$ cat config.mk
export PLATFORM = asap7
export DESIGN_NAME = uart_rx_param
export DESIGN_NICKNAME = d
export VERILOG_FILES = /design/src/rtl/uart_rx_param.sv
export SDC_FILE = /design/constraint.sdc
export NUM_CORES = 1
export LEC_CHECK = 0
export ABC_AREA = 1
export BUFFER_PORTS_ARGS = -buffer_cell BUFx4_ASAP7_75t_R
export CORE_AREA = 0.8 0.8 10.5 10.7
export CORNER = TC
export CTS_CLUSTER_DIAMETER = 20
export DETAILED_ROUTE_END_ITERATION = 10
export DIE_AREA = 0 0 11.3 11.5
export SYNTH_ARGS = -nofsm -noshare
export SYNTH_HDL_FRONTEND = slang
export SYNTH_SLANG_ARGS = --single-unit
$ cat constraint.sdc
# times in ps, capacitances in fF
create_clock -name clk -period 340 [get_ports clk]
set_input_delay 68 -clock clk [delete_from_list [all_inputs] [get_ports clk]]
set_output_delay 68 -clock clk [all_outputs]
set_load 10 [all_outputs]
$ cat src/rtl/uart_rx_param.sv
// uart_rx_param -- parameterised oversampling UART receiver.
//
// Receives asynchronous serial frames (start, DATA_BITS data LSB-first,
// optional parity, one stop bit) on rxd. The line is sampled on
// r_enable ticks, OVS ticks per bit. Each bit is decided by majority of
// the low samples seen across the whole bit period.
//
// Ports:
//   clk        in   clock, all logic on the rising edge
//   rst        in   synchronous active-low reset
//   r_enable   in   oversample tick (OVS per bit period)
//   rxd        in   asynchronous serial line, idle high
//   rec_enable in   1 = new frames may start
//   rd_ack     in   one-cycle pulse, consumer has taken data
//   data       out  last received word (LSB = first bit on the line)
//   rda        out  received data available
//   frame_err  out  stop bit of the held word sampled low
//   parity_err out  parity mismatch on the held word
//   overrun    out  sticky, a word was overwritten before rd_ack
module uart_rx_param #(
  parameter int DATA_BITS  = 8,
  parameter int OVS        = 16,
  parameter int PARITY_EN  = 0,
  parameter int PARITY_ODD = 0
) (
  input  logic                 clk,
  input  logic                 rst,
  input  logic                 r_enable,
  input  logic                 rxd,
  input  logic                 rec_enable,
  input  logic                 rd_ack,
  output logic [DATA_BITS-1:0] data,
  output logic                 rda,
  output logic                 frame_err,
  output logic                 parity_err,
  output logic                 overrun
);

  localparam logic [5:0] OVS_CNT  = 6'(OVS);
  localparam logic [5:0] HALF_CNT = 6'(OVS / 2);
  localparam logic [3:0] LAST_BIT = 4'(DATA_BITS - 1);
  localparam logic       PAR_EN   = (PARITY_EN != 0);
  localparam logic       PAR_ODD  = (PARITY_ODD != 0);

  typedef enum logic [2:0] {
    IDLE,
    START,
    DATA,
    PARITY,
    STOP
  } state_t;

  state_t                 state;
  logic                   rxd_meta;
  logic                   rxd_sync;
  logic [1:0]             sync_fill;
  logic                   armed;
  logic [5:0]             tick_cnt;
  logic [5:0]             zero_cnt;
  logic [3:0]             bit_cnt;
  logic [DATA_BITS-1:0]   shift_reg;
  logic                   par_err_pend;

  logic [5:0]             tick_next;
  logic [5:0]             zero_next;
  logic                   decide;
  logic                   bit_val;
  logic                   done;
  logic                   ack_ok;

  // Counter values including the current tick; a decision is due when
  // this tick is the OVS-th of the bit.
  always_comb begin
    tick_next = tick_cnt + 6'd1;
    zero_next = zero_cnt + {5'd0, ~rxd_sync};
    decide    = (tick_next == OVS_CNT);
    bit_val   = !(zero_next > HALF_CNT);
    done      = r_enable && (state == STOP) && decide;
    ack_ok    = rd_ack && rda;
  end

  always_ff @(posedge clk) begin
    if (!rst) begin
      state        <= IDLE;
      rxd_meta     <= 1'b1;
      rxd_sync     <= 1'b1;
      sync_fill    <= 2'b00;
      armed        <= 1'b0;
      tick_cnt     <= 6'd0;
      zero_cnt     <= 6'd0;
      bit_cnt      <= 4'd0;
      shift_reg    <= '0;
      par_err_pend <= 1'b0;
      data         <= '0;
      rda          <= 1'b0;
      frame_err    <= 1'b0;
      parity_err   <= 1'b0;
      overrun      <= 1'b0;
    end else begin
      rxd_meta <= rxd;
      rxd_sync <= rxd_meta;

      // The synchroniser holds its reset value for two edges after
      // release. Starts are only accepted once a genuine high line has
      // come through it, so a line already low at release is not
      // mistaken for a start edge.
      sync_fill <= {sync_fill[0], 1'b1};
      if (sync_fill[1] && rxd_sync) begin
        armed <= 1'b1;
      end

      // Output word handshake.
      if (done) begin
        data       <= shift_reg;
        frame_err  <= ~bit_val;
        parity_err <= PAR_EN ? par_err_pend : 1'b0;
        rda        <= 1'b1;
        if (rda && !rd_ack) begin
          overrun <= 1'b1;
        end
      end else if (ack_ok) begin
        rda     <= 1'b0;
        overrun <= 1'b0;
      end

      if (r_enable) begin
        if (state == IDLE) begin
          // The detecting tick is already sample 1 of the start bit.
          if (!rxd_sync && rec_enable && armed) begin
            state    <= START;
            tick_cnt <= 6'd1;
            zero_cnt <= 6'd1;
          end
        end else if (decide) begin
          tick_cnt <= 6'd0;
          zero_cnt <= 6'd0;
          case (state)
            START: begin
              bit_cnt <= 4'd0;
              state   <= bit_val ? IDLE : DATA;
            end
            DATA: begin
              shift_reg <= {bit_val, shift_reg[DATA_BITS-1:1]};
              if (bit_cnt == LAST_BIT) begin
                state <= PAR_EN ? PARITY : STOP;
              end else begin
                bit_cnt <= bit_cnt + 4'd1;
              end
            end
            PARITY: begin
              par_err_pend <= (^shift_reg) ^ bit_val ^ PAR_ODD;
              state        <= STOP;
            end
            default: begin
              state <= IDLE;
            end
          endcase
        end else begin
          tick_cnt <= tick_next;
          zero_cnt <= zero_next;
        end
      end
    end
  end

endmodule

==> impl_metrics.toml, run 1 <==
[global_routing]
track_usage_pct = 4.766
grt_overflow = 0
grtUsagem2_pct = 11.39
grt_max_degree = 26
first_global_vias = 1897
use_m3_pct = 8.995
gr-usage-m4_pct = 1.738
grt-busiest-layer = "M2"
grt_pass1_wl_um = 812

[cells_and_area]
final_nets = 274
insertedDiodeCount = 0
drive_gt1_share_pct = 27.88
final_util_pct = 38.86
area_growth_pct = 13.66
design_area_um2 = 36.51
fin_cells = 341

[logic_synthesis]
yosysSeqAreaShare_pct = 39.04
synth_cells = 250
synthXorXnorAreaFrac_pct = 2.996
yosys.area_share.adder_pct = 0
synth.avg_cell_area_um2 = 0.1285
synth_compound_area_share_pct = 23.83
ys.flop_type = "DFFHQNx1"
synth_comb_area_leader = "simple AND/OR/NAND/NOR gates"
syn-num-nets = 256
yosysMostFrequentCell = "DFFHQNx1"
synth_area_um2 = 32.12
synth.largest_area_cell = "DFFHQNx1"
synth_cell_types = 27
synth_commonest_cells = "43 x DFFHQNx1, 31 x INVx1, 29 x NOR2x1"
ys_ff_latch = 43
synthArstFlopShare_pct = 0
yosysWarnings = 1
yosysTopAreaCellShare_pct = 39.04
synthSimpleGateAreaFrac_pct = 27.10
synthTopCellsByArea = "DFFHQNx1 39%, AOI21x1 8.0%, NOR2x1 7.9%"

[drt]
via_per_inst = 5.713
wl_per_cell_um = 1.375
final_antenna_net_count = 0
drtIter0Drc = 29
routed-via-count = 1948
firstDrtPassIters = 2
drc = 0
wl_um = 469

[critical_path]
crit_path_end_kind = "register"
crit_start = "tick_cnt[1]$_SDFFE_PN0P_"
r2r_end = "data[5]$_SDFFE_PN0P_"
path_class = "reg2reg"
arrival_ps = 322
worstReg2RegStart = "tick_cnt[1]$_SDFFE_PN0P_"
critical_path_buf_inv_count = 1
path_max_fanout = 20
max_stage_delay_ps = 79
cp-endpoint = "data[5]$_SDFFE_PN0P_"
cp_slowest_cell = "DFFHQNx1"
path_depth = 8
r2r_cells = 8
crit_path_start_kind = "register"
crit_family = "simple AND/OR/NAND/NOR gates"
reg2reg_slack_ps = 60
path_cells = "NOR2x2, NAND2x2, NOR2x2, NAND2x2, NOR3x1, BUFx3, OAI21x1, AOI21x1"
worst-endpoint-required_ps = 382

[timing]
holdWs_ps = 34.19
finalHoldViolCount = 0
finalSetupViolCount = 0
period_needed_ps = 280.0
fmaxAchievable_mhz = 3571
finalCritPeriodShare_pct = 82.37
slew_viol_final = 0
slew_headroom_pct = 68.43
finClkSkew_ps = 5.850
setup_tns_ps = 0
worst-slew-pin-transition_ps = 101.0
grt_setup_unrepaired = "false"

[clock_tree]
ctsHtreeMaxLevel = 2
max-clock-path-buffers = 2
cts-root-buf = "BUFx2"
clock_sinks = 43
hold_buffers = 0
clkTransAtPathRegs_ps = 43
cts_setup_buffers = 0
post_cts_resized = 0
cts_tree = "built"
cts_buffers = 5
clk_latency_ps = 57

[placed_design]
dpl_cell_area_um2 = 35.49
place.gp.congestion = 0.5673
dpl.cell_count = 333
portBuffers = 16
dp.final_hpwl_um = 349

[die]
num_rows = 36
die_area_um2 = 130.0
dieWidth_um = 11.30
io_pins = 18
core_um2 = 93.95
start_util_pct = 34.19
die_y_um = 11.50

[status]
outcome = "finished, final reports clean"

[power]
peakVddDrop_mv = 2.592
cellLeakagePower_nw = 33.87
power_density_nw_per_um2 = 7428

[job]
maxCapViolations = 0

[worst_hold_path]
min_path_type = "in2reg"
[per-stage QoR]
step | setup slack, ps | total power, mW
floorplan | 88.10 | 0.1708
global placement | 67.53 | 0.1736
detailed placement | 68.34 | 0.1735
CTS | 62.85 | 0.2733
global route | 49.66 | 0.2786
finish | 59.95 | 0.2712
[layer usage]
layer / part of all wire, % / wire length (µm) / up-vias
M7: 0 / 0 / -
M6: 0 / 0 / 0
M5: 2.8 / 13 / 0
M4: 4.9 / 23 / 23
M3: 47 / 219 / 60
M2: 45 / 213 / 1033
M1: - / - / 832
[power by group]
part | leakage (nW) | switching, mW | internal [mW]
registers | 9.43 | 0.00122 | 0.150
logic | 23.1 | 0.0101 | 0.00551
clock network | 1.32 | 0.0534 | 0.0513
[cells by family (layout without fill, tap and decap cells)]
family | Yosys count | after routing
AO/OA/AOI/OAI | 71 | 71
XOR/XNOR | 6 | 6
buffers and inverters | 43 | 62
flip-flops | 43 | 43
other | 1 | 1
AND/OR/NAND/NOR | 86 | 86
[layout by cell type (no fill, tap or decap), drive strengths merged]
| master | Yosys | layout |
|---|---|---|
| NAND3 | 5 | 5 |
| NAND2 | 20 | 20 |
| XNOR2 | 1 | 1 |
| OR2 | 1 | 1 |
| OA211 | 2 | 2 |
| AND2 | 13 | 13 |
| OA21 | 11 | 11 |
| INV | 36 | 37 |
| OAI21 | 17 | 17 |
| NOR3 | 2 | 2 |
| BUF | 7 | 25 |
| OR3 | 3 | 3 |
| NOR2 | 33 | 33 |
| XOR2 | 5 | 5 |
| TIELO | 1 | 1 |
| AND3 | 9 | 9 |
| AOI21 | 22 | 22 |
| AOI211 | 1 | 1 |
| DFFHQN | 43 | 43 |
| AO21 | 18 | 18 |
[worst min-delay path by stage]
stage                   startpoint                   to  slack, ps  depth (start not counted)
2_1_floorplan  rxd_meta$_SDFF_PN1_  rxd_sync$_SDFF_PN1_         46                          1
3_3_place_gp   rxd_meta$_SDFF_PN1_  rxd_sync$_SDFF_PN1_         46                          1
3_5_place_dp   rxd_meta$_SDFF_PN1_  rxd_sync$_SDFF_PN1_         46                          1
4_1_cts                        rxd  rxd_meta$_SDFF_PN1_         33                          2
5_1_grt                        rxd  rxd_meta$_SDFF_PN1_         30                          2
6_report                       rxd  rxd_meta$_SDFF_PN1_         34                          2
[area by class of cell]
| class | instances | area, µm² |
|---|---|---|
| inverter | 36 | 1.677 |
| tap | 72 | 2.100 |
| tie | 1 | 0.04374 |
| sequential | 43 | 12.54 |
| clock inverter | 1 | 0.1021 |
| fill | 455 | 57.45 |
| clock buffer | 7 | 0.9185 |
| timing repair buffer | 18 | 1.808 |
| multi-input combinational | 163 | 17.32 |
Note: power is estimated with default switching activity, not from simulation.
==> run 2: changes to the inputs <==
==> constraint.sdc (replaced) <==
# times in ps, capacitances in fF
create_clock -name clk -period 247 [get_ports clk]
set_input_delay 49.4 -clock clk [delete_from_list [all_inputs] [get_ports clk]]
set_output_delay 49.4 -clock clk [all_outputs]
set_load 10 [all_outputs]
==> run 2 against run 1 <==
Critical endpoint is now zero_cnt[1]$_SDFFE_PN0P_. Maximum frequency is 12% higher. Largest cell class unchanged. Via count is 6.0% higher. Non-clock buffer count is 30 higher. Count of clock-buffer cells in the layout stayed put. Die area stayed put. Critical path type unchanged. The run now ends with setup timing unresolved. Clock skew is 0.66 ps higher. First-iteration DRC count stayed put.
==> impl_metrics.toml, run 2 (synthesized netlist as in run 1, its figures left out) <==
[critical_path]
cp_slowest_cell = "DFFHQNx1"
max_stage_delay_ps = 78
reg2reg_slack_ps = -4
r2r_end = "zero_cnt[1]$_SDFFE_PN0P_"
worst-endpoint-required_ps = 293
crit_start = "state[1]$_SDFFE_PN0P_"
worstReg2RegStart = "state[1]$_SDFFE_PN0P_"
r2r_cells = 6
path_max_fanout = 6
path_cells = "NAND2x2, OAI21x1, NAND2x2, BUFx3, AND3x1, OA21x2"
path_depth = 6
cpMostUsedCell = "NAND2x2"
crit_family = "simple AND/OR/NAND/NOR gates"
cp-endpoint = "zero_cnt[1]$_SDFFE_PN0P_"
critical_path_buf_inv_count = 1
arrival_ps = 297
path_class = "reg2reg"
crit_path_start_kind = "register"
crit_path_end_kind = "register"

[cells_and_area]
fin_cells = 371
multi_input_area_um2 = 17.51
insertedDiodeCount = 0
layout_common_cells = "43 x DFFHQNx1, 29 x NOR2x1, 28 x BUFx3, 27 x INVx1, 22 x AOI21x1"
area_growth_pct = 23.38
final_util_pct = 42.18
seq_area_um2 = 12.54
final_common_cell = "DFFHQNx1"
final_nets = 304
fill_cells = 481
design_area_um2 = 39.63
drive_gt1_share_pct = 37.12

[die]
die_y_um = 11.50
die_area_um2 = 130.0
start_util_pct = 34.19
num_rows = 36
dieWidth_um = 11.30
io_pins = 18
core_um2 = 93.95

[clock_tree]
clock_sinks = 43
cts_buffers = 5
clk_latency_ps = 58
cts_tree = "built"
cts-root-buf = "BUFx2"
ctsHtreeMaxLevel = 2
clkTransAtPathRegs_ps = 45
max-clock-path-buffers = 2

[power]
peakVddDrop_mv = 3.221
cellLeakagePower_nw = 40.81
power_density_nw_per_um2 = 9550

[timing]
fmaxAchievable_mhz = 3987
slew_headroom_pct = 79.33
grt_setup_unrepaired = "true"
slew_viol_final = 0
finalSetupViolCount = 3
period_needed_ps = 250.8
setup_slack_ps = -3.806
finClkSkew_ps = 6.510
finalCritPeriodShare_pct = 101.5
worst-slew-pin-transition_ps = 66.13
holdWs_ps = 15.34
finalHoldViolCount = 0

[status]
violations = "setup timing"
outcome = "finished with violations"

[job]
maxCapViolations = 0

[placed_design]
dpl_cell_area_um2 = 37.14
dp.final_hpwl_um = 377.5
place.gp.congestion = 0.5659
pre_cts_ws_ps = 3.807
dpl.cell_count = 349
portBuffers = 16

[global_routing]
track_usage_pct = 5.079
first_global_vias = 1987
grt_overflow = 0
grt_pass1_wl_um = 861
grt_max_degree = 20

[drt]
final_antenna_net_count = 0
wl_per_cell_um = 1.415
drc = 0
wl_um = 525
drtIter0Drc = 29
via_per_inst = 5.566
routed-via-count = 2065
firstDrtPassIters = 4

[worst_hold_path]
min_path_type = "in2reg"
==> run 2: metal layers <==
| layer | up-vias | routed length, µm | GRT usage [%] |
|---|---|---|---|
| M3 | 55 | 257 | 10.31 |
| M2 | 1098 | 233 | 11.54 |
| M1 | 891 | - | - |
| M6 | 0 | 0 | 0 |
| M4 | 21 | 20 | 1.675 |
| M5 | 0 | 13 | 1.200 |
| M7 | - | 0 | 0 |
==> run 2: layout make-up <==
class / count / area share (%)
well taps: 72 / 5.298
clock buffers: 7 / 2.318
clock inverters: 1 / 0.2575
tie cells: 1 / 0.1104
multi-input cells: 163 / 44.19
inverters: 36 / 4.415
flip-flops and latches: 43 / 31.64
repair buffers: 48 / 11.77
==> run 2: worst min path at each step <==
| stage | slack [ps] | startpoint | to | depth (start not counted) |
|---|---|---|---|---|
| after floorplan | 39 | rst | sync_fill[0]$_DFF_P_ | 0 |
| after global placement | 46 | rxd_meta$_SDFF_PN1_ | rxd_sync$_SDFF_PN1_ | 1 |
| after detailed placement | 47 | rxd_meta$_SDFF_PN1_ | rxd_sync$_SDFF_PN1_ | 1 |
| after CTS | 14 | rxd | rxd_meta$_SDFF_PN1_ | 2 |
| after global routing | 12 | rxd | rxd_meta$_SDFF_PN1_ | 2 |
| final | 15 | rxd | rxd_meta$_SDFF_PN1_ | 2 |
==> run 2: worst reg2reg max path, stage delays in order (launching register included) <==
cell and delay (ps):
DFFHQNx1 78, NAND2x2 29, OAI21x1 23, NAND2x2 34, BUFx3 27, AND3x1 25, OA21x2 22
==> run 2: power breakdown <==
part           internal (mW)  switching, mW
Sequential             0.206        0.00143
Clock                 0.0707         0.0746
Combinational         0.0105         0.0153
Total                  0.287         0.0913
==> run 2: stage by stage <==
step / setup TNS [ps] / power, mW
detailed placement: 0 / 0.2409
finish: -5.282 / 0.3784
global placement: 0 / 0.2409
floorplan: -4.238 / 0.2352
CTS: 0 / 0.3810
global route: -42.15 / 0.3880
==> run 2: timing repair <==
| item | in CTS | in global routing |
|---|---|---|
| resized for setup | 0 | 7 |
| setup buffers | 5 | 8 |
| pin swaps | 1 | 16 |
| hold buffers | 0 | 0 |
| setup endpoints to repair | 5 | 27 |
| cloned | 0 | 1 |
==> run 3: changes to the inputs <==
--- a/config.mk
+++ b/config.mk
@@ -6,12 +6,12 @@
 export NUM_CORES = 1
 export LEC_CHECK = 0
 export ABC_AREA = 1
-export BUFFER_PORTS_ARGS = -buffer_cell BUFx4_ASAP7_75t_R
 export CORE_AREA = 0.8 0.8 10.5 10.7
 export CORNER = TC
 export CTS_CLUSTER_DIAMETER = 20
 export DETAILED_ROUTE_END_ITERATION = 10
 export DIE_AREA = 0 0 11.3 11.5
+export DONT_BUFFER_PORTS = 1
 export SYNTH_ARGS = -nofsm -noshare
 export SYNTH_HDL_FRONTEND = slang
 export SYNTH_SLANG_ARGS = --single-unit
==> constraint.sdc (replaced) <==
# times in ps, capacitances in fF
create_clock -name clk -period 247 [get_ports clk]
set_input_delay 49.4 -clock clk [delete_from_list [all_inputs] [get_ports clk]]
set_output_delay 49.4 -clock clk [all_outputs]
set_load 5 [all_outputs]
==> run 3 against run 2 <==
The run still ends with setup timing unresolved. Critical path depth up 2. Clock skew shrank 0.69 ps. Power decreased by 11%. Critical path type unchanged. Critical endpoint is now shift_reg[7]$_SDFFE_PN0P_.
==> impl_metrics.toml, run 3 (synthesized netlist as in run 1, its figures left out) <==
[critical_path]
arrival_ps = 293
crit_path_start_kind = "register"
worstReg2RegStart = "tick_cnt[1]$_SDFFE_PN0P_"
cp-endpoint = "shift_reg[7]$_SDFFE_PN0P_"
path_class = "reg2reg"
worst-endpoint-required_ps = 291
r2r_end = "shift_reg[7]$_SDFFE_PN0P_"
reg2reg_slack_ps = -2
crit_start = "tick_cnt[1]$_SDFFE_PN0P_"
path_max_fanout = 9
crit_path_end_kind = "register"
r2r_cells = 8

[clock_tree]
clkTransAtPathRegs_ps = 45
cts-root-buf = "BUFx2"
clk_latency_ps = 58
cts_tree = "built"
cts_buffers = 5
ctsHtreeMaxLevel = 2
clock_sinks = 43
max-clock-path-buffers = 2

[power]
p_clk_share_pct = 31.3
power_frac_comb_pct = 6.9
peakVddDrop_mv = 2.441
seqPwrFrac_pct = 61.8
switchingPower_mw = 0.09233
p_int_mw = 0.2431
power_density_nw_per_um2 = 8783
switching_share_pct = 27.52
fin_total_pwr_mw = 0.3355
cellLeakagePower_nw = 38.01

[cells_and_area]
seq_area_um2 = 12.54
insertedDiodeCount = 0
area_growth_pct = 18.93
fill_cells = 487
layout_common_cells = "43 x DFFHQNx1, 29 x INVx1, 29 x NOR2x1, 25 x BUFx3, 22 x AOI21x1"
multi_input_area_um2 = 17.51
final_common_cell = "DFFHQNx1"
drive_gt1_share_pct = 34.48
final_nets = 295

[status]
violations = "setup timing"
outcome = "finished with violations"

[global_routing]
first_global_vias = 1924
grt_max_degree = 26
track_usage_pct = 4.992
grt_pass1_wl_um = 843
grt_overflow = 0

[timing]
slew_headroom_pct = 64.54
finClkSkew_ps = 5.822
fmaxAchievable_mhz = 4018
finalSetupViolCount = 3
finalHoldViolCount = 0
period_needed_ps = 248.9
grt_setup_unrepaired = "true"
worst-slew-pin-transition_ps = 113.5
slew_viol_final = 0
setup_slack_ps = -1.865
finalCritPeriodShare_pct = 100.8

[drt]
routed-via-count = 2039
wl_m3_um = 272
wl_m2_um = 233
drtIter0Drc = 45
via_per_inst = 5.633
firstDrtPassIters = 2
wl_per_cell_um = 1.489
drc = 0
final_antenna_net_count = 0
wl_um = 539
dr_wl_m4_um = 21

[die]
die_area_um2 = 130.0
num_rows = 36
dieWidth_um = 11.30
start_util_pct = 34.19
die_y_um = 11.50
io_pins = 18
core_um2 = 93.95

[job]
maxCapViolations = 0

[placed_design]
portBuffers = 0
place.gp.congestion = 0.5398
dp.final_hpwl_um = 365.5
pre_cts_ws_ps = 2.129

[worst_hold_path]
min_path_type = "in2reg"
-- run 3: changes by cell type in the layout (fill, tap and decap cells not counted), sizes merged --
cell / change
BUF: -11
INV: +2
-- run 3: worst min-delay path by stage --
stage	start	end	slack, ps	cells after the start
after floorplan	rst	sync_fill[0]$_DFF_P_	39	0
after CTS	rst	sync_fill[0]$_DFF_P_	-28	0
after detailed placement	rst	sync_fill[0]$_DFF_P_	43	0
final	rst	tick_cnt[0]$_SDFFE_PN0P_	4	1
after global routing	rst	tick_cnt[0]$_SDFFE_PN0P_	1	1
after global placement	rst	sync_fill[0]$_DFF_P_	44	0
-- run 3: final cells by class --
cell class | count | area share [%]
Clock buffer | 5 | 0.9542
Sequential cell | 43 | 32.82
Clock inverter | 3 | 0.7634
Multi-Input combinational cell | 163 | 45.84
Inverter | 36 | 4.466
Timing Repair Buffer | 39 | 9.542
Tap cell | 72 | 5.496
Tie cell | 1 | 0.1145
-- run 3: layer usage --
| layer | share of wire, % | GRT usage [%] | vias up |
|---|---|---|---|
| M7 | 0 | 0 | - |
| M4 | 3.9 | 1.864 | 17 |
| M5 | 2.0 | 1.295 | 0 |
| M3 | 50 | 9.909 | 49 |
| M6 | 0 | 0 | 0 |
| M1 | - | - | 873 |
| M2 | 43 | 11.32 | 1100 |
-- run 3: critical path: stages (launching register included) --
cell and delay, ps:
DFFHQNx1 70, NOR2x2 17, NAND2x2 14, NOR2x2 20, NAND2x2 25, NOR3x2 31, BUFx3 28, OAI21x1 11
AOI21x1 17
-- run 3: stage by stage --
stage	hold slack [ps]	TNS, ps	std cells	instance area (µm²)	util [%]
2_1_floorplan	38.79	-4.238	250	32.13	-
3_3_place_gp	44.29	0	333	35.44	37.72
3_5_place_dp	42.84	0	333	35.44	37.72
4_1_cts	-27.95	0	348	36.65	39.01
5_1_grt	1.419	-183.5	362	38.20	40.66
6_report	4.122	-4.941	362	38.20	40.66
-- run 3: power groups by stage --
stage | logic, mW | clock network (mW) | registers [mW]
after floorplan | 0.0176 | 0 | 0.217
after global placement | 0.0182 | 0 | 0.217
after detailed placement | 0.0182 | 0 | 0.217
after CTS | 0.0194 | 0.107 | 0.207
after global routing | 0.0245 | 0.113 | 0.207
final | 0.0233 | 0.105 | 0.207
-- run 3: what timing repair did --
| item | 4_1_cts | 5_1_grt |
|---|---|---|
| setup buffers | 3 | 7 |
| endpoints found under the hold margin | 22 | 19 |
| pin swaps | 1 | 7 |
| gates resized for setup | 0 | 12 |
| setup endpoints to repair | 3 | 26 |
| cloned | 0 | 3 |
| hold buffers | 4 | 4 |
